This design was run with modified .lib files in place of the original ASAP7 PDK's. Gate delays, capacitances and power were changed (see the excerpt below), so these are not the results of the original ASAP7. The PDK's .lef, .gds and wire RC files are unchanged.

**src/rtl/icache_types_pkg.sv**
```systemverilog
// Shared types for the 2-way, 8-set, 32B-line icache control path.
// Optional hit/miss counters are enabled with ICACHE_PERF_EN.
package icache_types_pkg;

   localparam int NUM_WAYS   = 2;
   localparam int NUM_SETS   = 8;
   localparam int LINE_BYTES = 32;

   typedef enum logic [2:0] {
      IDLE,
      CHECK,
      FETCH,
      INSTALL,
      SETTLE
   } icache_state_t;

   typedef logic way_t;

   function automatic logic [NUM_WAYS-1:0] way_onehot(input way_t w);
      return w ? 2'b10 : 2'b01;
   endfunction

endpackage

```
**src/rtl/icache_victim_sel.sv**
```systemverilog
// Victim way pick: first invalid way, otherwise the LRU way.
// Purely combinational.
module icache_victim_sel
   import icache_types_pkg::*;
(
   input  logic [NUM_WAYS-1:0] valid_out,
   input  logic                lru_output,
   output way_t                victim
);

   always_comb begin
      victim = way_t'(lru_output);
      if (!valid_out[0]) begin
         victim = 1'b0;
      end else if (!valid_out[1]) begin
         victim = 1'b1;
      end
   end

endmodule

```
**src/rtl/icache_control.sv**
```systemverilog
// Icache control FSM: hit check, victim pick, line fetch, install, settle.
// Define ICACHE_PERF_EN to add saturating hit_count/miss_count ports.
module icache_control
   import icache_types_pkg::*;
#(
   parameter int SETTLE_CYCLES = 1,
   parameter int PERF_CNT_W    = 32
) (
   input  logic                clk,
   input  logic                rst,
   input  logic                mem_read,
   output logic                mem_resp,
   input  logic [NUM_WAYS-1:0] hit_datapath,
   input  logic                lru_output,
   input  logic [NUM_WAYS-1:0] valid_out,
   output logic                pmem_read,
   input  logic                pmem_resp,
   output logic                load_lru,
   output logic                set_lru,
   output logic [NUM_WAYS-1:0] load_valid,
   output logic [NUM_WAYS-1:0] load_tag,
   output logic                mem_enable_sel,
   output logic                data_way
`ifdef ICACHE_PERF_EN
   ,
   output logic [PERF_CNT_W-1:0] hit_count,
   output logic [PERF_CNT_W-1:0] miss_count
`endif
);

   localparam int CNT_W = (SETTLE_CYCLES > 1) ? $clog2(SETTLE_CYCLES) : 1;
   localparam logic [CNT_W-1:0] SETTLE_LAST = CNT_W'(SETTLE_CYCLES - 1);

   if (SETTLE_CYCLES < 1 || PERF_CNT_W < 1) begin : g_param_chk
      $error("icache_control: bad parameter value");
   end

   icache_state_t    state_q, state_d;
   way_t             victim_q, victim_d;
   way_t             victim_pick;
   way_t             hit_way;
   logic [CNT_W-1:0] settle_q, settle_d;
   logic             any_hit;
   logic             check_hit;
   logic             check_miss;

   icache_victim_sel u_victim_sel (
      .valid_out  (valid_out),
      .lru_output (lru_output),
      .victim     (victim_pick)
   );

   // Both hit bits set cannot happen legally; way0 wins.
   assign any_hit    = |hit_datapath;
   assign hit_way    = hit_datapath[0] ? 1'b0 : 1'b1;
   assign check_hit  = (state_q == CHECK) && mem_read && any_hit;
   assign check_miss = (state_q == CHECK) && mem_read && !any_hit;

   always_comb begin
      state_d  = state_q;
      victim_d = victim_q;
      settle_d = settle_q;
      unique case (state_q)
         IDLE: begin
            if (mem_read) state_d = CHECK;
         end
         CHECK: begin
            if (!mem_read || any_hit) begin
               state_d = IDLE;
            end else begin
               victim_d = victim_pick;
               state_d  = FETCH;
            end
         end
         FETCH: begin
            if (pmem_resp) state_d = INSTALL;
         end
         INSTALL: begin
            settle_d = '0;
            state_d  = SETTLE;
         end
         SETTLE: begin
            if (settle_q == SETTLE_LAST) begin
               state_d = CHECK;
            end else begin
               settle_d = settle_q + CNT_W'(1);
            end
         end
         default: state_d = IDLE;
      endcase
   end

   always_comb begin
      mem_resp       = 1'b0;
      pmem_read      = 1'b0;
      load_lru       = 1'b0;
      set_lru        = 1'b0;
      load_valid     = '0;
      load_tag       = '0;
      mem_enable_sel = 1'b0;
      data_way       = 1'b0;
      unique case (state_q)
         CHECK: begin
            if (check_hit) begin
               mem_resp = 1'b1;
               load_lru = 1'b1;
               set_lru  = ~hit_way;
            end
         end
         FETCH: begin
            pmem_read = 1'b1;
         end
         INSTALL: begin
            mem_enable_sel = 1'b1;
            data_way       = victim_q;
            load_tag       = way_onehot(victim_q);
            load_valid     = way_onehot(victim_q);
            load_lru       = 1'b1;
            set_lru        = ~victim_q;
         end
         default: ;
      endcase
   end

`ifdef ICACHE_PERF_EN
   logic [PERF_CNT_W-1:0] hit_cnt_q, hit_cnt_d;
   logic [PERF_CNT_W-1:0] miss_cnt_q, miss_cnt_d;

   always_comb begin
      hit_cnt_d  = hit_cnt_q;
      miss_cnt_d = miss_cnt_q;
      if (check_hit && !(&hit_cnt_q)) begin
         hit_cnt_d = hit_cnt_q + PERF_CNT_W'(1);
      end
      if (check_miss && !(&miss_cnt_q)) begin
         miss_cnt_d = miss_cnt_q + PERF_CNT_W'(1);
      end
   end

   assign hit_count  = hit_cnt_q;
   assign miss_count = miss_cnt_q;
`endif

   always_ff @(posedge clk or negedge rst) begin
      if (!rst) begin
         state_q    <= IDLE;
         victim_q   <= 1'b0;
         settle_q   <= '0;
`ifdef ICACHE_PERF_EN
         hit_cnt_q  <= '0;
         miss_cnt_q <= '0;
`endif
      end else begin
         state_q    <= state_d;
         victim_q   <= victim_d;
         settle_q   <= settle_d;
`ifdef ICACHE_PERF_EN
         hit_cnt_q  <= hit_cnt_d;
         miss_cnt_q <= miss_cnt_d;
`endif
      end
   end

endmodule

```
**config.mk**
```make
export PLATFORM = asap7
export DESIGN_NAME = icache_control
export DESIGN_NICKNAME = d
export VERILOG_FILES = /design/src/rtl/icache_types_pkg.sv /design/src/rtl/icache_victim_sel.sv /design/src/rtl/icache_control.sv
export SDC_FILE = /design/constraint.sdc
export NUM_CORES = 1
export LEC_CHECK = 0
export BUFFER_PORTS_ARGS = -buffer_cell BUFx2_ASAP7_75t_R
export CAP_MARGIN = 10
export CORE_AREA = 1.2 1.2 5.3 5.5
export CORNER = TC
export CTS_BUF_LIST = BUFx4_ASAP7_75t_R BUFx8_ASAP7_75t_R BUFx16f_ASAP7_75t_R
export DETAILED_ROUTE_END_ITERATION = 16
export DIE_AREA = 0 0 6.5 6.7
export GPL_TIMING_DRIVEN = 0
export PLACE_DENSITY_LB_ADDON = 0.15
export SLEW_MARGIN = 20
export SYNTH_ARGS = -nofsm -noshare
export SYNTH_HDL_FRONTEND = slang
export SYNTH_SLANG_ARGS = --single-unit
export TC_NLDM_LIB_FILES = /design/modified/asap7sc7p5t_AO_RVT_TT_nldm_211120.lib /design/modified/asap7sc7p5t_INVBUF_RVT_TT_nldm_220122.lib /design/modified/asap7sc7p5t_OA_RVT_TT_nldm_211120.lib /design/modified/asap7sc7p5t_SIMPLE_RVT_TT_nldm_211120.lib /design/modified/asap7sc7p5t_SEQ_RVT_TT_nldm_220123.lib
```
**constraint.sdc**
```tcl
# times in ps, capacitances in fF
create_clock -name clk -period 430 [get_ports clk]
set_input_delay 64.5 -clock clk [delete_from_list [all_inputs] [get_ports clk]]
set_output_delay 64.5 -clock clk [all_outputs]
set_load 2 [all_outputs]
```
**asap7_excerpts/config.mk**
```make
# Some lines of asap7/config.mk
# A value set with ?= is a default, which the design's own settings replace.
export DONT_USE_CELLS          = *x1p*_ASAP7* *xp*_ASAP7*
export DONT_USE_CELLS          += SDF* ICG*
export IO_PLACER_H             ?= M4
export IO_PLACER_V             ?= M5
export PLACE_DENSITY ?= 0.60
export MIN_ROUTING_LAYER       ?= M2
export MIN_CLK_ROUTING_LAYER   ?= M4
export MAX_ROUTING_LAYER       ?= M7
```
**asap7_excerpts/tech.lef**
```lef
# Some lines of asap7/lef/asap7_tech_1x_201209.lef
LAYER M2
  TYPE ROUTING ;
  DIRECTION HORIZONTAL ;
  WIDTH 0.018 ;
  PITCH 0.045 0.036 ;
END M2
LAYER M3
  TYPE ROUTING ;
  DIRECTION VERTICAL ;
  PITCH 0.036 ;
  WIDTH 0.018 ;
END M3
LAYER M4
  TYPE ROUTING ;
  DIRECTION HORIZONTAL ;
  PITCH 0.048 ;
  WIDTH 0.024 ;
END M4
LAYER M5
  TYPE ROUTING ;
  DIRECTION VERTICAL ;
  PITCH 0.048 ;
  WIDTH 0.024 ;
END M5
LAYER M6
  TYPE ROUTING ;
  DIRECTION HORIZONTAL ;
  PITCH 0.064 ;
  WIDTH 0.032 ;
END M6
LAYER M7
  TYPE ROUTING ;
  DIRECTION VERTICAL ;
  PITCH 0.064 ;
  WIDTH 0.032 ;
  TYPE ROUTING ;
  DIRECTION VERTICAL ;
END M7
# Some lines of asap7/lef/asap7sc7p5t_28_R_1x_220121a.lef
SITE asap7sc7p5t
  CLASS CORE ;
  SIZE 0.054 BY 0.270 ;
END asap7sc7p5t
```
**asap7_excerpts/setRC.tcl**
```tcl
# Some lines of asap7/setRC.tcl
# Resistance in kohm and capacitance in fF, per um of wire. Final timing uses extracted values instead.
set_layer_rc -layer M2 -resistance 4.62311E-02 -capacitance 1.84542E-01
set_layer_rc -layer M3 -resistance 3.63251E-02 -capacitance 1.53955E-01
set_layer_rc -layer M4 -resistance 2.03083E-02 -capacitance 1.89434E-01
set_layer_rc -layer M5 -resistance 1.93005E-02 -capacitance 1.71593E-01
set_layer_rc -layer M6 -resistance 1.18619E-02 -capacitance 1.76146E-01
set_layer_rc -layer M7 -resistance 1.25311E-02 -capacitance 1.47030E-01
set_wire_rc -signal -resistance 3.23151E-02 -capacitance 1.73323E-01
set_wire_rc -clock -resistance 5.13971E-02 -capacitance 1.44549E-01
```
**asap7_excerpts/modified/cells.lib**
```liberty
/* Modified .lib (not the original ASAP7 values) */
/* An excerpt, not the whole library; the values are the modified ones that the flow read. It holds,
   for a selection of cell families, the type with the most total area after synthesis of run 1. It
   also covers part of the worst setup path after synthesis of run 1. Some of that path's arcs have
   their delay table, with only the index points near the path's slews and loads. Further tables are
   examples, with their first few index points only. Units and nominal conditions, the same in each
   file, are given once. Everything else is left out. */
/* /design/modified/asap7sc7p5t_AO_RVT_TT_nldm_211120.lib (modified) */
library (asap7sc7p5t_AO_RVT_TT_nldm_211120) {
  delay_model : table_lookup;
  capacitive_load_unit (1,ff);
  leakage_power_unit : "1pW";
  time_unit : "1ps";
  voltage_unit : "1V";
  input_threshold_pct_fall : 50;
  input_threshold_pct_rise : 50;
  nom_voltage : 0.7;
  output_threshold_pct_fall : 50;
  output_threshold_pct_rise : 50;
  slew_lower_threshold_pct_fall : 10;
  slew_lower_threshold_pct_rise : 10;
  slew_upper_threshold_pct_fall : 90;
  slew_upper_threshold_pct_rise : 90;
  lu_table_template (delay_template_7x7_x1) {
    variable_1 : input_net_transition;
    variable_2 : total_output_net_capacitance;
  }
  cell (AO21x1_ASAP7_75t_R) {
    area : 0.08748;
    leakage_power () {
      value : 80.0798;
    }
    pin (Y) {
      direction : output;
      function : "(A1 * A2) + (B)";
      timing () {
        related_pin : "A1";
        timing_sense : positive_unate;
        timing_type : combinational;
        cell_rise (delay_template_7x7_x1) {
          index_1 ("5, 10");
          index_2 ("0.72, 1.44, 2.88");
          values ( \
            "21.5405, 25.7683, 33.4508", \
            "22.9718, 27.1976, 34.873" \
          );
        }
      }
    }
    pin (A1) {
      direction : input;
      capacitance : 0.66723;
      rise_capacitance : 0.66723;
      fall_capacitance : 0.656975;
    }
    pin (A2) {
      direction : input;
      capacitance : 0.684024;
      rise_capacitance : 0.684024;
      fall_capacitance : 0.683532;
    }
    pin (B) {
      direction : input;
      capacitance : 0.684884;
      rise_capacitance : 0.677412;
      fall_capacitance : 0.684884;
    }
  }
}
/* /design/modified/asap7sc7p5t_INVBUF_RVT_TT_nldm_220122.lib (modified) */
library (asap7sc7p5t_INVBUF_RVT_TT_nldm_211120) {
  lu_table_template (delay_template_7x7_x1) {
    variable_1 : input_net_transition;
    variable_2 : total_output_net_capacitance;
  }
  cell (BUFx2_ASAP7_75t_R) {
    area : 0.0729;
    leakage_power () {
      value : 80.4913;
    }
    pin (Y) {
      direction : output;
      function : "A";
      timing () {
        related_pin : "A";
        timing_sense : positive_unate;
        timing_type : combinational;
        cell_rise (delay_template_7x7_x1) {
          index_1 ("10, 20, 40");
          index_2 ("1.44, 2.88, 5.76, 11.52");
          values ( \
            "31.248, 36.6684, 46.8285, 65.8159", \
            "36.6427, 42.0998, 52.0329, 71.0158", \
            "45.588, 51.216, 61.2528, 80.3169" \
          );
        }
      }
    }
    pin (A) {
      direction : input;
      capacitance : 0.630449;
      rise_capacitance : 0.630449;
      fall_capacitance : 0.630391;
    }
  }
  cell (INVx1_ASAP7_75t_R) {
    area : 0.04374;
    leakage_power () {
      value : 36.3227;
    }
    pin (Y) {
      direction : output;
      function : "!A";
      timing () {
        related_pin : "A";
        timing_sense : negative_unate;
        timing_type : combinational;
        cell_rise (delay_template_7x7_x1) {
          index_1 ("20, 40, 80, 160");
          index_2 ("1.44, 2.88");
          values ( \
            "14.8105, 20.5297", \
            "20.0776, 27.389", \
            "27.2796, 37.5785", \
            "37.1556, 51.4692" \
          );
        }
      }
    }
    pin (A) {
      direction : input;
      capacitance : 0.638526;
      rise_capacitance : 0.638526;
      fall_capacitance : 0.638236;
    }
  }
}
/* /design/modified/asap7sc7p5t_OA_RVT_TT_nldm_211120.lib (modified) */
library (asap7sc7p5t_OA_RVT_TT_nldm_211120) {
  lu_table_template (delay_template_7x7_x1) {
    variable_1 : input_net_transition;
    variable_2 : total_output_net_capacitance;
  }
  power_lut_template (power_template_7x7_x1) {
    variable_1 : input_transition_time;
    variable_2 : total_output_net_capacitance;
  }
  cell (OA21x2_ASAP7_75t_R) {
    area : 0.10206;
    leakage_power () {
      value : 103.137;
    }
    pin (Y) {
      direction : output;
      function : "(A1 * B) + (A2 * B)";
      timing () {
        related_pin : "A1";
        timing_sense : positive_unate;
        timing_type : combinational;
        cell_rise (delay_template_7x7_x1) {
          index_1 ("5, 10, 20");
          index_2 ("1.44, 2.88, 5.76");
          values ( \
            "22.297, 26.1955, 32.9619", \
            "23.9047, 27.8005, 34.5585", \
            "27.404, 31.2406, 38.0105" \
          );
        }
      }
      internal_power () {
        related_pin : "B";
        when : "(!A1 * A2)";
        rise_power (power_template_7x7_x1) {
          index_1 ("5, 10, 20");
          index_2 ("1.44, 2.88");
          values ( \
            "0.154469, 0.161933", \
            "0.151176, 0.158415", \
            "0.147454, 0.150806" \
          );
        }
      }
    }
    pin (A1) {
      direction : input;
      capacitance : 0.432654;
      rise_capacitance : 0.426773;
      fall_capacitance : 0.432654;
    }
    pin (A2) {
      direction : input;
      capacitance : 0.456215;
      rise_capacitance : 0.455461;
      fall_capacitance : 0.456215;
    }
    pin (B) {
      direction : input;
      capacitance : 0.44667;
      rise_capacitance : 0.44667;
      fall_capacitance : 0.440787;
    }
  }
}
/* /design/modified/asap7sc7p5t_SIMPLE_RVT_TT_nldm_211120.lib (modified) */
library (asap7sc7p5t_SIMPLE_RVT_TT_nldm_211120) {
  lu_table_template (delay_template_7x7_x1) {
    variable_1 : input_net_transition;
    variable_2 : total_output_net_capacitance;
  }
  power_lut_template (power_template_7x7_x1) {
    variable_1 : input_transition_time;
    variable_2 : total_output_net_capacitance;
  }
  cell (AND2x2_ASAP7_75t_R) {
    area : 0.08748;
    pin (Y) {
      direction : output;
      function : "(A * B)";
      timing () {
        related_pin : "B";
        timing_sense : positive_unate;
        timing_type : combinational;
        cell_rise (delay_template_7x7_x1) {
          index_1 ("20, 40");
          index_2 ("2.88, 5.76, 11.52");
          values ( \
            "39.0131, 47.8808, 64.451", \
            "46.3212, 55.2909, 71.8019" \
          );
        }
      }
    }
    pin (A) {
      direction : input;
      capacitance : 0.425327;
      rise_capacitance : 0.425327;
      fall_capacitance : 0.413691;
    }
    pin (B) {
      direction : input;
      capacitance : 0.463163;
      rise_capacitance : 0.462902;
      fall_capacitance : 0.463163;
    }
  }
  cell (AND3x1_ASAP7_75t_R) {
    area : 0.08748;
    leakage_power () {
      value : 68.5168;
    }
    pin (Y) {
      direction : output;
      function : "(A * B * C)";
      timing () {
        related_pin : "B";
        timing_sense : positive_unate;
        timing_type : combinational;
        cell_rise (delay_template_7x7_x1) {
          index_1 ("20, 40, 80");
          index_2 ("0.72, 1.44, 2.88");
          values ( \
            "37.1703, 42.4122, 51.4976", \
            "42.6607, 48.0823, 57.3061", \
            "50.891, 56.349, 65.7459" \
          );
        }
      }
      internal_power () {
        related_pin : "C";
        rise_power (power_template_7x7_x1) {
          index_1 ("5, 10");
          index_2 ("0.72, 1.44, 2.88");
          values ( \
            "0.0557669, 0.0581995, 0.0608142", \
            "0.053933, 0.0562542, 0.0588845" \
          );
        }
      }
    }
    pin (A) {
      direction : input;
      capacitance : 0.518984;
      rise_capacitance : 0.51841;
      fall_capacitance : 0.518984;
    }
    pin (B) {
      direction : input;
      capacitance : 0.486653;
      rise_capacitance : 0.486653;
      fall_capacitance : 0.476169;
    }
    pin (C) {
      direction : input;
      capacitance : 0.486015;
      rise_capacitance : 0.486015;
      fall_capacitance : 0.474564;
    }
  }
  cell (NAND2x1_ASAP7_75t_R) {
    area : 0.08748;
    leakage_power () {
      value : 43.793;
    }
    pin (Y) {
      direction : output;
      function : "(!A) + (!B)";
      timing () {
        related_pin : "A";
        timing_sense : negative_unate;
        timing_type : combinational;
        cell_rise (delay_template_7x7_x1) {
          index_1 ("5, 10");
          index_2 ("0.72, 1.44, 2.88");
          values ( \
            "12.4525, 16.0096, 22.9474", \
            "14.511, 18.1848, 25.0994" \
          );
        }
      }
    }
    pin (A) {
      direction : input;
      capacitance : 1.00008;
      rise_capacitance : 1.00008;
      fall_capacitance : 0.963511;
    }
    pin (B) {
      direction : input;
      capacitance : 1.00023;
      rise_capacitance : 0.998731;
      fall_capacitance : 1.00023;
    }
  }
  cell (OR2x2_ASAP7_75t_R) {
    area : 0.08748;
    leakage_power () {
      value : 123.153;
    }
    pin (Y) {
      direction : output;
      function : "(A) + (B)";
      timing () {
        related_pin : "A";
        timing_sense : positive_unate;
        timing_type : combinational;
        cell_rise (delay_template_7x7_x1) {
          index_1 ("5, 10");
          index_2 ("1.44, 2.88");
          values ( \
            "34.016, 40.2185", \
            "37.2594, 43.4913" \
          );
        }
      }
    }
    pin (A) {
      direction : input;
      capacitance : 0.552322;
      rise_capacitance : 0.540049;
      fall_capacitance : 0.552322;
    }
    pin (B) {
      direction : input;
      capacitance : 0.567633;
      rise_capacitance : 0.567633;
      fall_capacitance : 0.566319;
    }
  }
  cell (TIEHIx1_ASAP7_75t_R) {
    area : 0.04374;
    leakage_power () {
      value : 0.377038;
    }
    pin (H) {
      direction : output;
      function : "1";
    }
  }
}
/* /design/modified/asap7sc7p5t_SEQ_RVT_TT_nldm_220123.lib (modified) */
library (asap7sc7p5t_SEQ_RVT_TT_nldm_220123) {
  lu_table_template (delay_template_7x7) {
    variable_1 : input_net_transition;
    variable_2 : total_output_net_capacitance;
  }
  power_lut_template (passive_power_template_7x1) {
    variable_1 : input_transition_time;
  }
  cell (DFFASRHQNx1_ASAP7_75t_R) {
    area : 0.37908;
    leakage_power () {
      value : 222.187;
    }
    pin (QN) {
      direction : output;
      function : "IQN";
      timing () {
        related_pin : "CLK";
        timing_sense : non_unate;
        timing_type : rising_edge;
        cell_fall (delay_template_7x7) {
          index_1 ("5, 10, 20");
          index_2 ("2.88, 5.76");
          values ( \
            "102.168, 122.581", \
            "104.797, 125.209", \
            "109.905, 130.321" \
          );
        }
      }
    }
    pin (CLK) {
      direction : input;
      capacitance : 0.449012;
      rise_capacitance : 0.449012;
      fall_capacitance : 0.447263;
      internal_power () {
        when : "(!D * !RESETN * !SETN * !QN)";
        rise_power (passive_power_template_7x1) {
          index_1 ("5, 10");
          values ( \
            "0.229632, 0.227133" \
          );
        }
      }
    }
    pin (D) {
      direction : input;
      capacitance : 0.544829;
      rise_capacitance : 0.544829;
      fall_capacitance : 0.541992;
    }
    pin (RESETN) {
      direction : input;
      capacitance : 0.717596;
      rise_capacitance : 0.717596;
      fall_capacitance : 0.715204;
    }
    pin (SETN) {
      direction : input;
      capacitance : 1.04707;
      rise_capacitance : 1.04492;
      fall_capacitance : 1.04707;
    }
    ff (IQN,IQNN) {
      clear : "!SETN";
      clocked_on : "CLK";
      next_state : "!D";
      preset : "!RESETN";
    }
  }
}
```
# results with the modified .lib
**The excerpt's cells in the synthesized netlist of run 1**

Instances and area:

| library cell | count | area (sq um) |
|---|---|---|
| DFFASRHQNx1 | 4 | 1.516 |
| AND3x1 | 6 | 0.525 |
| OA21x2 | 4 | 0.408 |
| BUFx2 | 4 | 0.292 |
| INVx1 | 6 | 0.262 |
| AND2x2 | 2 | 0.175 |
| AO21x1 | 2 | 0.175 |
| NAND2x1 | 2 | 0.175 |
| OR2x2 | 2 | 0.175 |
| TIEHIx1 | 1 | 0.044 |
| types not in the excerpt (3) | 3 | 0.379 |
| total | 36 | 4.126 |

**Slew, load and delay along the worst setup path after synthesis of run 1**

Ideal clock, no wire load.

- Path kind: flip-flop to output port
- Clock arrival at the launching flip-flop: 0.0 ps

Arcs:

| library cell | pins | edge in and out | input transition (ps) | fanout | load capacitance (fF) | cell delay (ps) | arrival at the output (ps) |
|---|---|---|---|---|---|---|---|
| DFFASRHQNx1 | CLK->QN | rise->fall | 0.0 | 5 | 3.04 | 100.7 | 100.7 |
| INVx1 | A->Y | fall->rise | 59.5 | 5 | 2.63 | 30.8 | 131.5 |
| AND3x1 | B->Y | rise->rise | 36.2 | 1 | 0.63 | 41.0 | 172.5 |
| BUFx2 | A->Y | rise->rise | 19.0 | 4 | 3.49 | 43.7 | 216.1 |
| AND2x2 | B->Y | rise->rise | 32.0 | 3 | 3.26 | 44.6 | 260.7 |
| BUFx2 | A->Y | rise->rise | 28.2 | 1 | 2.00 | 42.4 | 303.1 |

- Data arrival time: 303.1 ps
- Data required time: 365.5 ps
- Path slack: 62.4 ps

# results with the modified .lib
==> results.md, run 1 <==
- Vias per std cell: 4.14
- H-tree lvl count: 1
- Top cell type's share of synthesized area: about 37%
- Cell-internal power: 39.1 µW
- Routed vias: approximately 400
- Status: finished clean
- Clk slew on worst S/H paths: about 16 ps
- Startpoint Class: register
- PD cells: 8690 nW/µm²
- LEAKAGE: between 4 and 5 nW
- Count of final hold-check violations: 0
- Post-synth top flop: DFFASRHQNx1
- R2R depth: 6
- DRC viols: 0
- Combinational group share of total power: 52.8%
- Dpl hpwl: 82.3 µm
- Average size of a mapped cell: between 0.1 and 0.15 µm²
- Leading area contributor after synthesis: DFFASRHQNx1
- Setup repair after global routing missed its margin: true
- CP endpoint kind: primary output
- Die width: about 6.5 µm
- Row count: 15
- Critical path arrival: approximately 360 ps
- RR Endpoint: state_q[1]$_DFFE_PN0P_
- Largest net degree at the start of global routing: 5
- I/O pin count: 19
- Final wirelength: a little under 100 µm
- Nets: 77
- Tmin final: 428 ps
- GR Overflow Total: 0
- ANT nets after route: 0
- Internal reg-to-reg setup slack: 66 ps
- GRT Total Usage: approximately 3.1%
- Setup_tns: 0 ps
- Crit. Startpoint: state_q[1]$_DFFE_PN0P_
- Crit-path max FO: 3
- Pre-CTS setup slack: 34.9 ps
- Filler cells: 98
- Post-layout util: about 45%
- Antenna diodes: 0
- Register area share after synthesis: between 30% and 40%
- PortBufs: 18
- Synth warn: 1
- DIE AREA: approximately 44 µm²
- Core area: between 15 and 20 µm²
- Synth top area cells: DFFASRHQNx1 37%, AND3x1 13%, OA21x2 9.9%
- Buffers from clock root to sink, at most: 2
- Worst vdd ir: approximately 0.0013 V
- Initial detailed-routing violation count: 0
- CTS tree: done
- Number of global-route vias before repair: 428
- Top sig layer: M5
- Synth cell types: 13
- Sw Pwr: 24.5 µW
- Seq cells post-synth: 4
- Starting density of the core: 25.2%
- Design Area, Final: roughly 7.3 µm²
- Top cells by count, synth: 6 x AND3x1, 6 x INVx1, 4 x BUFx2, 4 x DFFASRHQNx1, 4 x OA21x2
- HP Class: in2async
- Syn-to-layout area delta: 77.4%
- Routed wl M3: about 40 µm
- Share of flip-flops with an asynchronous set or reset: 100%
- Placed inst area: ~6.4 µm²
- Critical Path Sink: load_lru
- Peak Freq: between 2000 and 2500 MHz
- Clock Latency Late Sink: between 70 and 80 ps
- TritonRoute pass-1 iters: 1
- Data required, critical path: between 300 and 400 ps
- Net Sw Frac: roughly two fifths
- Post-Synthesis Cells: 36
- Tightest Pin Transition: ~63 ps
- Max-slew violations: 0
- Clk_skew: 1.96 ps
- Clock sink count: 4
- FF-to-FF Start: state_q[1]$_DFFE_PN0P_
- Final GP Congestion: 0.448
- Placed Instances: between 80 and 90
- DRT M2 WL: approximately 34 µm
- Layout Cells excl Fill: 96
- Register share of total power: between 20% and 30%
- First-pass GRT wire length: between 150 and 200 µm
- Final period util: 99.6%
- M4 wire len: 14 µm
- Critical path class: reg2out
- Cts bufs inserted: 3
- PnR worst setup slack: ~1.7 ps
- Synthesized area: 4.13 µm²
- Max-slew headroom: approximately 80%
- Clk pwr share: a little over a fifth
- Die height: about 6.7 µm
- Clk root buf: BUFx4
- WL/cell: between 1 and 1.5 µm
- Share of layout cells above drive strength 1: between 60% and 70%
- Final setup viols: 0
- Max cap viols: 0
==> critical path, stage by stage, from the launching register on <==
cell and delay, ps:
DFFASRHQNx1 97, BUFx3 46, AND4x2 49, OA21x2 27, OR2x2 34, BUFx3 33
==> kinds of logic after synthesis <==
group,synth area share [%]
AND/OR/NAND/NOR,31.1
buffers and inverters,17.0
AO/OA/AOI/OAI,14.1
flip-flops,36.7
other,1.06
==> worst min-delay path by stage <==
stage	depth (start not counted)	endpoint	slack [ps]
2_1_floorplan	0	state_q[0]$_DFFE_PN0P_	32
3_3_place_gp	1	state_q[0]$_DFFE_PN0P_	57
3_5_place_dp	1	state_q[1]$_DFFE_PN0P_	58
4_1_cts	3	state_q[1]$_DFFE_PN0P_	26
5_1_grt	3	state_q[0]$_DFFE_PN0P_	28
6_report	3	state_q[1]$_DFFE_PN0P_	27
==> registers in the layout (all words and copies together) (netlist names) <==
name,flops
victim_q,1
state_q,3
==> power by group through the flow <==
stage          registers [mW]  logic (mW)  clock network (mW)
2_1_floorplan          0.0174      0.0200                   0
3_3_place_gp           0.0184      0.0274                   0
3_5_place_dp           0.0184      0.0274                   0
4_1_cts                0.0167      0.0332              0.0135
5_1_grt                0.0169      0.0360              0.0143
6_report               0.0166      0.0336              0.0134
==> layout make-up <==
| class | count | area, µm² | share of cell area, % |
|---|---|---|---|
| tie | 4 | 0.175 | 2.39 |
| multi-input combinational | 20 | 1.98 | 27.1 |
| buffer | 3 | 0.219 | 2.99 |
| tap | 30 | 0.875 | 12.0 |
| inverter | 6 | 0.262 | 3.59 |
| sequential | 4 | 1.52 | 20.7 |
| clock buffer | 3 | 0.306 | 4.18 |
| timing repair buffer | 26 | 1.98 | 27.1 |
==> repair_timing <==
action / in CTS / in global routing
resized for setup: 1 / 2
endpoints found under the hold margin: 4 / 0
setup endpoints to repair: 6 / 4
setup buffers: 5 / 0
hold buffers: 3 / 0
pin swaps: 1 / 0
==> through the flow <==
step | hold WS (ps) | total power [mW]
after floorplan | 32.3 | 0.0374
after global placement | 57.4 | 0.0458
after detailed placement | 57.5 | 0.0458
after CTS | 26.3 | 0.0634
after global routing | 28.2 | 0.0672
final | 26.8 | 0.0636
==> cell usage in the layout, fill, tap and decap left out, drive strengths merged, types with 2 or more instances in the layout <==
master     synthesis  final
DFFASRHQN          4      4
INV                6      6
NAND2              2      2
OR2                2      2
AND3               6      6
OA21               4      4
AND2               2      2
AO21               2      2
TIEHI              1      4
BUF                5     32
==> metal layers <==
layer	global-route usage [%]	vias up
M1	-	169
M2	5.83	193
M3	5.18	26
M4	2.42	9
M5	2.26	0
M6	0	0
M7	0	-
Note: power is estimated with default switching activity, not from simulation.
==> run 2, diff against run 1 <==
--- a/config.mk
+++ b/config.mk
@@ -17,5 +17,7 @@
 export SLEW_MARGIN = 20
 export SYNTH_ARGS = -nofsm -noshare
 export SYNTH_HDL_FRONTEND = slang
+export SYNTH_HIERARCHICAL = 1
+export SYNTH_MINIMUM_KEEP_SIZE = 0
 export SYNTH_SLANG_ARGS = --single-unit
 export TC_NLDM_LIB_FILES = /design/modified/asap7sc7p5t_AO_RVT_TT_nldm_211120.lib /design/modified/asap7sc7p5t_INVBUF_RVT_TT_nldm_220122.lib /design/modified/asap7sc7p5t_OA_RVT_TT_nldm_211120.lib /design/modified/asap7sc7p5t_SIMPLE_RVT_TT_nldm_211120.lib /design/modified/asap7sc7p5t_SEQ_RVT_TT_nldm_220123.lib
# results with the modified .lib
==> run 2 against run 1 <==
Against the previous run: non-clock buffer count increased by 2; setup slack improved by 10 ps; via count increased by 1.8%; clock skew about the same.
==> results.md, run 2 <==
- Data required, critical path: 366 ps (about the same)
- R2R depth: 5 (-1)
- Synthesized area: 4.17 µm² (+1.1%)
- CP endpoint kind: primary output
- TritonRoute pass-1 iters: 3 (+2)
- WHS: 27.1 ps (+0.262 ps)
- Worst vdd ir: 0.00156 V (+18%)
- Synth cell types: 17 (+4)
- Max FFs per register: 3 (unchanged)
- Final setup viols: 0 (unchanged)
- Row count: 15 (unchanged)
- Startpoint Class: register
- Leading area contributor after synthesis: DFFASRHQNx1
- Share of flip-flops with an asynchronous set or reset: 100% (unchanged)
- Commonest cells after routing, fill and taps aside: 24 x BUFx2, 7 x BUFx3, 4 x INVx1, 4 x DFFASRHQNx1, 4 x TIEHIx1
- Number of global-route vias before repair: 440 (+2.8%)
- Clock sink count: 4 (unchanged)
- Clk_skew: 1.93 ps (-0.0299 ps)
- Final GP Congestion: 0.449 (+0.25%)
- Critical path arrival: 353 ps (-10 ps)
- Post-Synthesis Cells: 36 (unchanged)
- Crit. Startpoint: state_q[0]$_DFFE_PN0P_
- PD cells: 8710 nW/µm² (+0.27%)
- Max cap viols: 0 (unchanged)
- Cell with the most instances after synthesis: BUFx2
- Antenna diodes: 0 (unchanged)
- PnR worst setup slack: 12.1 ps (+10.4 ps)
- Clock Latency Late Sink: 78 ps (about the same)
- Die width: 6.50 µm (unchanged)
- Final wirelength: 104 µm (+6.1%)
- Max-slew violations: 0 (unchanged)
- Final period util: 97.2% (-2.4 points)
- Layout Cells excl Fill: 97 (+1.0%)
- Pre-CTS setup slack: 33.9 ps (-1.06 ps)
- Nets: 78 (+1.3%)
- Core area: 16.4 µm² (unchanged)
- Placed Instances: 87 (unchanged)
- Top cell type's share of synthesized area: 36.4% (-0.39 points)
- Critical Path Sink: set_lru
- Vias per std cell: 4.16 (+0.71%)
- Syn-to-layout area delta: 81.8%
- Most common cell after layout, fill and taps aside: BUFx2
- Synth top area cells: DFFASRHQNx1 36%, BUFx2 8.7%, AND2x2 8.4%
- Share of layout cells above drive strength 1: 65.7% (+2.0 points)
- Die height: 6.70 µm (unchanged)
- DIE AREA: 43.6 µm² (unchanged)
- Synth warn: 33 (+32)
- Setup_tns: 0 ps (unchanged)
- RR Endpoint: victim_q$_DFFE_PN0P_
- I/O pin count: 19 (unchanged)
- Clk root buf: BUFx4
- CTS tree: done
- First-pass GRT wire length: 177 µm (+11%)
- Top flop regs: state_q (3), victim_q (1)
- ANT nets after route: 0 (unchanged)
- Critical path class: reg2out
- Post-synth top flop: DFFASRHQNx1
- GRT Total Usage: 3.47% (+0.34 points)
- Starting density of the core: 25.4% (+0.27 points)
- WL/cell: 1.07 µm (+5.0%)
- Peak Freq: 2390 MHz (+2.5%)
- Top cells by count, synth: 5 x BUFx2, 4 x AND2x2, 4 x AND3x1, 4 x DFFASRHQNx1, 4 x INVx1
- Register area share after synthesis: 36.4% (-0.39 points)
- GR Overflow Total: 0 (unchanged)
- Tightest Pin Transition: 55.4 ps (-7.08 ps)
- DRC viols: 0 (unchanged)
- Tmin final: 418 ps (-10.4 ps)
- Initial detailed-routing violation count: 4 (+4)
- Max-slew headroom: 82.7% (+2.2 points)
- Average size of a mapped cell: 0.116 µm² (+1.1%)
- Dpl hpwl: 82.3 µm (unchanged)
- Cts bufs inserted: 3 (unchanged)
- FF-to-FF Start: state_q[0]$_DFFE_PN0P_
- Biggest register: state_q
- Seq cells post-synth: 4 (unchanged)
- Internal reg-to-reg setup slack: 140 ps (+74 ps)
- Routed vias: 404 (+1.8%)
- Count of final hold-check violations: 0 (unchanged)
- Filler cells: 110 (+12%)
- Status: finished clean
- HP Class: in2async
- H-tree lvl count: 1 (unchanged)
- Clk slew on worst S/H paths: 17 ps (about the same)
- Buffers from clock root to sink, at most: 2 (unchanged)
- LEAKAGE: 4.28 nW (+3.3%)
- Crit-path max FO: 4 (+1)
- PortBufs: 18 (unchanged)
- Largest net degree at the start of global routing: 6 (+1)
-- run 2: how the worst min path moves through the flow --
stage          start                      to  slack (ps)  cells past startpoint
2_1_floorplan    rst  state_q[0]$_DFFE_PN0P_          32                      0
3_3_place_gp     rst  state_q[1]$_DFFE_PN0P_          57                      1
3_5_place_dp     rst  state_q[1]$_DFFE_PN0P_          57                      1
4_1_cts          rst  state_q[2]$_DFFE_PN0P_         0.2                      2
5_1_grt          rst  state_q[2]$_DFFE_PN0P_          27                      3
6_report         rst  state_q[2]$_DFFE_PN0P_          27                      3
-- run 2: cells by family (layout without fill, tap and decap cells) --
kind of cell	Yosys count	after routing	share of synthesized area, %
simple gates	14	14	30.4
buf+inv	10	38	15.0
compound gates	7	7	17.1
flops	4	4	36.4
other cells	1	4	1.05
-- run 2: per-stage QoR --
stage | util, % | power, mW | instance area [µm²]
final | 46.2 | 0.0661 | 7.58
after global routing | 46.2 | 0.0701 | 7.58
after detailed placement | 39.6 | 0.0440 | 6.49
after CTS | 44.1 | 0.0629 | 7.23
after floorplan | - | 0.0357 | 4.30
after global placement | 39.6 | 0.0441 | 6.49
-- run 2: final cells by class --
type | instances | area [µm²] | area share [%]
multi-input combinational | 21 | 2.17 | 28.7
timing repair buffer | 26 | 2.00 | 26.3
sequential | 4 | 1.52 | 20.0
tap | 30 | 0.875 | 11.5
buffer | 5 | 0.365 | 4.81
clock buffer | 3 | 0.306 | 4.04
inverter | 4 | 0.175 | 2.31
tie | 4 | 0.175 | 2.31
-- run 2: layer usage --
metal | GRT usage (%) | wire [µm]
M6 | 0 | 0
M3 | 6.40 | 44
M7 | 0 | 0
M2 | 5.84 | 40
M5 | 3.81 | 10
M4 | 1.36 | 9
-- run 2: worst max-delay path, stage by stage (launching register included) --
cell,delay [ps]
DFFASRHQNx1,96
INVx1,23
BUFx3,37
AND3x2,48
AO22x1,37
BUFx3,34
-- run 2: timing repair --
item / in CTS / in global routing
endpoints found under the setup margin: 8 / 4
hold buffers: 1 / 1
resized for setup: 1 / 4
endpoints found under the hold margin: 4 / 4
setup buffers: 5 / 1
-- run 2: power by group --
group / total, mW / switching, mW / internal (mW) / leakage, nW
clock: 0.0137 / 0.00476 / 0.00898 / 0.211
combinational: 0.0368 / 0.0190 / 0.0178 / 3.59
sequential: 0.0156 / 0.00283 / 0.0127 / 0.480
total: 0.0661 / 0.0266 / 0.0395 / 4.28
==> run 3, diff against run 2 <==
--- a/config.mk
+++ b/config.mk
@@ -5,13 +5,14 @@
 export SDC_FILE = /design/constraint.sdc
 export NUM_CORES = 1
 export LEC_CHECK = 0
+export ABC_AREA = 1
 export BUFFER_PORTS_ARGS = -buffer_cell BUFx2_ASAP7_75t_R
 export CAP_MARGIN = 10
-export CORE_AREA = 1.2 1.2 5.3 5.5
+export CORE_MARGIN = 1.2
+export CORE_UTILIZATION = 30
 export CORNER = TC
 export CTS_BUF_LIST = BUFx4_ASAP7_75t_R BUFx8_ASAP7_75t_R BUFx16f_ASAP7_75t_R
 export DETAILED_ROUTE_END_ITERATION = 16
-export DIE_AREA = 0 0 6.5 6.7
 export GPL_TIMING_DRIVEN = 0
 export PLACE_DENSITY_LB_ADDON = 0.15
 export SLEW_MARGIN = 20
# results with the modified .lib
==> run 3 against run 2 <==
Against the previous run: combinational power up 5.7%; core utilization is 4.9 points higher; synthesized area increased by 18%; flip-flop and latch count did not move; clock-buffer cell count unchanged; via count did not move; worst hold slack lost 7.4 ps; die area down 4.4%; critical endpoint is now load_tag[1]; largest cell class is now multi-input combinational cells; highest routed layer unchanged.
==> results.md, run 3 <==
- Status: finished clean
- Antenna diodes: 0 (unchanged)
- Cell with the most instances after synthesis: INVx1
- Max-slew violations: 0 (unchanged)
- TritonRoute pass-1 iters: 2 (-1)
- PD cells: 8840 nW/µm² (+1.5%)
- Top flop regs: state_q (3), victim_q (1)
- Worst vdd ir: 0.00136 V (-13%)
- DRC viols: 0 (unchanged)
- Starting density of the core: 32.6% (+7.2 points)
- Die height: 6.45 µm (-3.7%)
- Max-slew headroom: 81.1% (-1.5 points)
- Initial detailed-routing violation count: 13 (+9)
- Number of global-route vias before repair: 435 (-1.1%)
- Die width: 6.45 µm (-0.74%)
- Critical Path Sink: load_tag[1]
- Clk pwr share: 19.5% (-1.3 points)
- Core area: 15.1 µm² (-7.9%)
- Routed vias: 404 (unchanged)
- Count of final hold-check violations: 0 (unchanged)
- DIE AREA: 41.6 µm² (-4.4%)
- Max cap viols: 0 (unchanged)
- Vias per std cell: 4.04 (-3.0%)
- CTS tree: done
- Seq cells post-synth: 4 (unchanged)
- Register area share after synthesis: 30.8% (-5.6 points)
- Cts bufs inserted: 3 (unchanged)
- Setup_tns: 0 ps (unchanged)
- R2R depth: 4 (-1)
- Crit-path max FO: 4 (unchanged)
- Final period util: 96.7% (-0.44 points)
- Startpoint Class: register
- Max FFs per register: 3 (unchanged)
- Buffers from clock root to sink, at most: 2 (unchanged)
- Most common cell after layout, fill and taps aside: BUFx2
- Critical path arrival: 352 ps (-2 ps)
- Row count: 14 (-1)
- Peak Freq: 2400 MHz (+0.46%)
- CTS-repair resized insts: 0 (-1)
- Nets: 83 (+6.4%)
- First-pass GRT wire length: 156 µm (-12%)
- Sw Pwr: 33.8 µW (+27%)
- GR Overflow Total: 0 (unchanged)
- Share of layout cells above drive strength 1: 47.2% (-18 points)
- RR Endpoint: state_q[2]$_DFFE_PN0P_
- ANT nets after route: 0 (unchanged)
- Largest net degree at the start of global routing: 7 (+1)
- Synth warn: 33 (unchanged)
- Synth cell types: 14 (-3)
- Clock sink count: 4 (unchanged)
- I/O pin count: 19 (unchanged)
- Post-synth top flop: DFFASRHQNx1
- Syn-to-layout area delta: 56.8%
- Layout Cells excl Fill: 100 (+3.1%)
- CP endpoint kind: primary output
- Post-layout util: 51.2% (+4.9 points)
- Synth top area cells: DFFASRHQNx1 31%, OAI21x1 14%, INVx1 12%
- Net Sw Frac: 49.5% (+9.3 points)
- Final GP Congestion: 0.457 (+1.7%)
- HP Class: in2reg
- Clk slew on worst S/H paths: 16 ps (about the same)
- GRT Total Usage: 3.16% (-0.31 points)
- PortBufs: 18 (unchanged)
- Register share of total power: 23.6% (about the same)
- Tightest Pin Transition: 60.3 ps (+4.90 ps)
- Leading area contributor after synthesis: DFFASRHQNx1
- Share of flip-flops with an asynchronous set or reset: 100% (unchanged)
- Dpl hpwl: 75.8 µm (-7.9%)
- WL/cell: 0.840 µm (-22%)
- H-tree lvl count: 1 (unchanged)
- Cell-internal power: 34.5 µW (-13%)
- Combinational group share of total power: 56.9% (+1.3 points)
- Clock Latency Late Sink: 77 ps (about the same)
- LEAKAGE: 3.67 nW (-14%)
- Placed Instances: 94 (+8.0%)
- Internal reg-to-reg setup slack: 190 ps (+50 ps)
- Tmin final: 416 ps (-1.89 ps)
- Synthesized area: 4.93 µm² (+18%)
- Biggest register: state_q
- Clk_skew: 1.30 ps (-0.629 ps)
- Setup repair after global routing missed its margin: true
- FF-to-FF Start: state_q[0]$_DFFE_PN0P_
- Post-Synthesis Cells: 45 (+25%)
- Top cells by count, synth: 13 x INVx1, 6 x OAI21x1, 5 x NOR2x1
- Data required, critical path: 366 ps (about the same)
- Top cell type's share of synthesized area: 30.8% (-5.6 points)
- Overall power: 68.3 µW (+3.4%)
- Filler cells: 95 (-14%)
- Crit. Startpoint: state_q[2]$_DFFE_PN0P_
- Final wirelength: 84 µm (-19%)
- Commonest cells after routing, fill and taps aside: 23 x BUFx2, 13 x INVx1, 6 x OAI21x1, 5 x NOR2x1
- Final setup viols: 0 (unchanged)
- Average size of a mapped cell: 0.110 µm² (-5.5%)
- Critical path class: reg2out
- Clk root buf: BUFx4
==> run 3: per-layer routing <==
layer / GRT usage, % / share of wire (%) / wire, µm
M7: 0 / 0 / 0
M6: 0 / 0 / 0
M5: 3.11 / 9.5 / 8
M4: 1.82 / 7.1 / 6
M3: 5.90 / 46 / 39
M2: 4.99 / 35 / 29
==> run 3: layout make-up <==
type / instances / area [µm²] / area share, %
clock buffers: 3 / 0.306 / 3.96
plain buffers: 3 / 0.219 / 2.83
multi-input cells: 21 / 2.38 / 30.8
flip-flops and latches: 4 / 1.52 / 19.6
tie cells: 4 / 0.175 / 2.26
well taps: 28 / 0.816 / 10.6
repair buffers: 21 / 1.55 / 20.0
inverters: 16 / 0.773 / 10.0
==> run 3: what timing repair did <==
item | 4_1_cts | 5_1_grt
hold buffers | 2 | 0
setup endpoints to repair | 0 | 2
endpoints found under the hold margin | 4 | 0
setup buffers | 0 | 1
==> run 3: worst min path at each step <==
| stage | slack, ps | from | end | depth (start not counted) |
|---|---|---|---|---|
| 4_1_cts | 19 | valid_out[0] | victim_q$_DFFE_PN0P_ | 5 |
| 3_5_place_dp | 57 | rst | state_q[1]$_DFFE_PN0P_ | 1 |
| 6_report | 20 | valid_out[0] | victim_q$_DFFE_PN0P_ | 5 |
| 2_1_floorplan | 32 | rst | state_q[0]$_DFFE_PN0P_ | 0 |
| 5_1_grt | 21 | valid_out[0] | victim_q$_DFFE_PN0P_ | 5 |
| 3_3_place_gp | 57 | rst | state_q[1]$_DFFE_PN0P_ | 1 |
==> run 3: cell families (layout without fill, tap and decap cells) <==
group | after synthesis | in the layout | synth area share, %
AND/OR/NAND/NOR | 13 | 13 | 29.3
AO/OA/AOI/OAI | 8 | 8 | 18.9
flip-flops | 4 | 4 | 30.8
buffers and inverters | 19 | 43 | 20.1
other | 1 | 4 | 0.888
==> run 3: per-stage QoR <==
step	instance area [µm²]	hold slack [ps]	worst slack, ps
3_3_place_gp	7.19	57.0	92.0
5_1_grt	7.73	20.5	-2.10
4_1_cts	7.64	18.9	5.07
2_1_floorplan	5.06	32.3	122
6_report	7.73	19.6	14.0
3_5_place_dp	7.19	57.0	91.2
==> run 3: power groups by stage <==
stage	Clock, mW	Combinational, mW	Sequential (mW)
4_1_cts	0.0136	0.0389	0.0162
2_1_floorplan	0	0.0308	0.0162
6_report	0.0134	0.0389	0.0161
5_1_grt	0.0147	0.0417	0.0164
3_5_place_dp	0	0.0386	0.0164
3_3_place_gp	0	0.0386	0.0163
==> run 3: worst max-delay path: stages, from the launching register on <==
cell         delay (ps)
DFFASRHQNx1          98
INVx3                21
NOR2x2               22
NAND2x2              32
NOR2x1               23
BUFx2                41
BUFx2                37
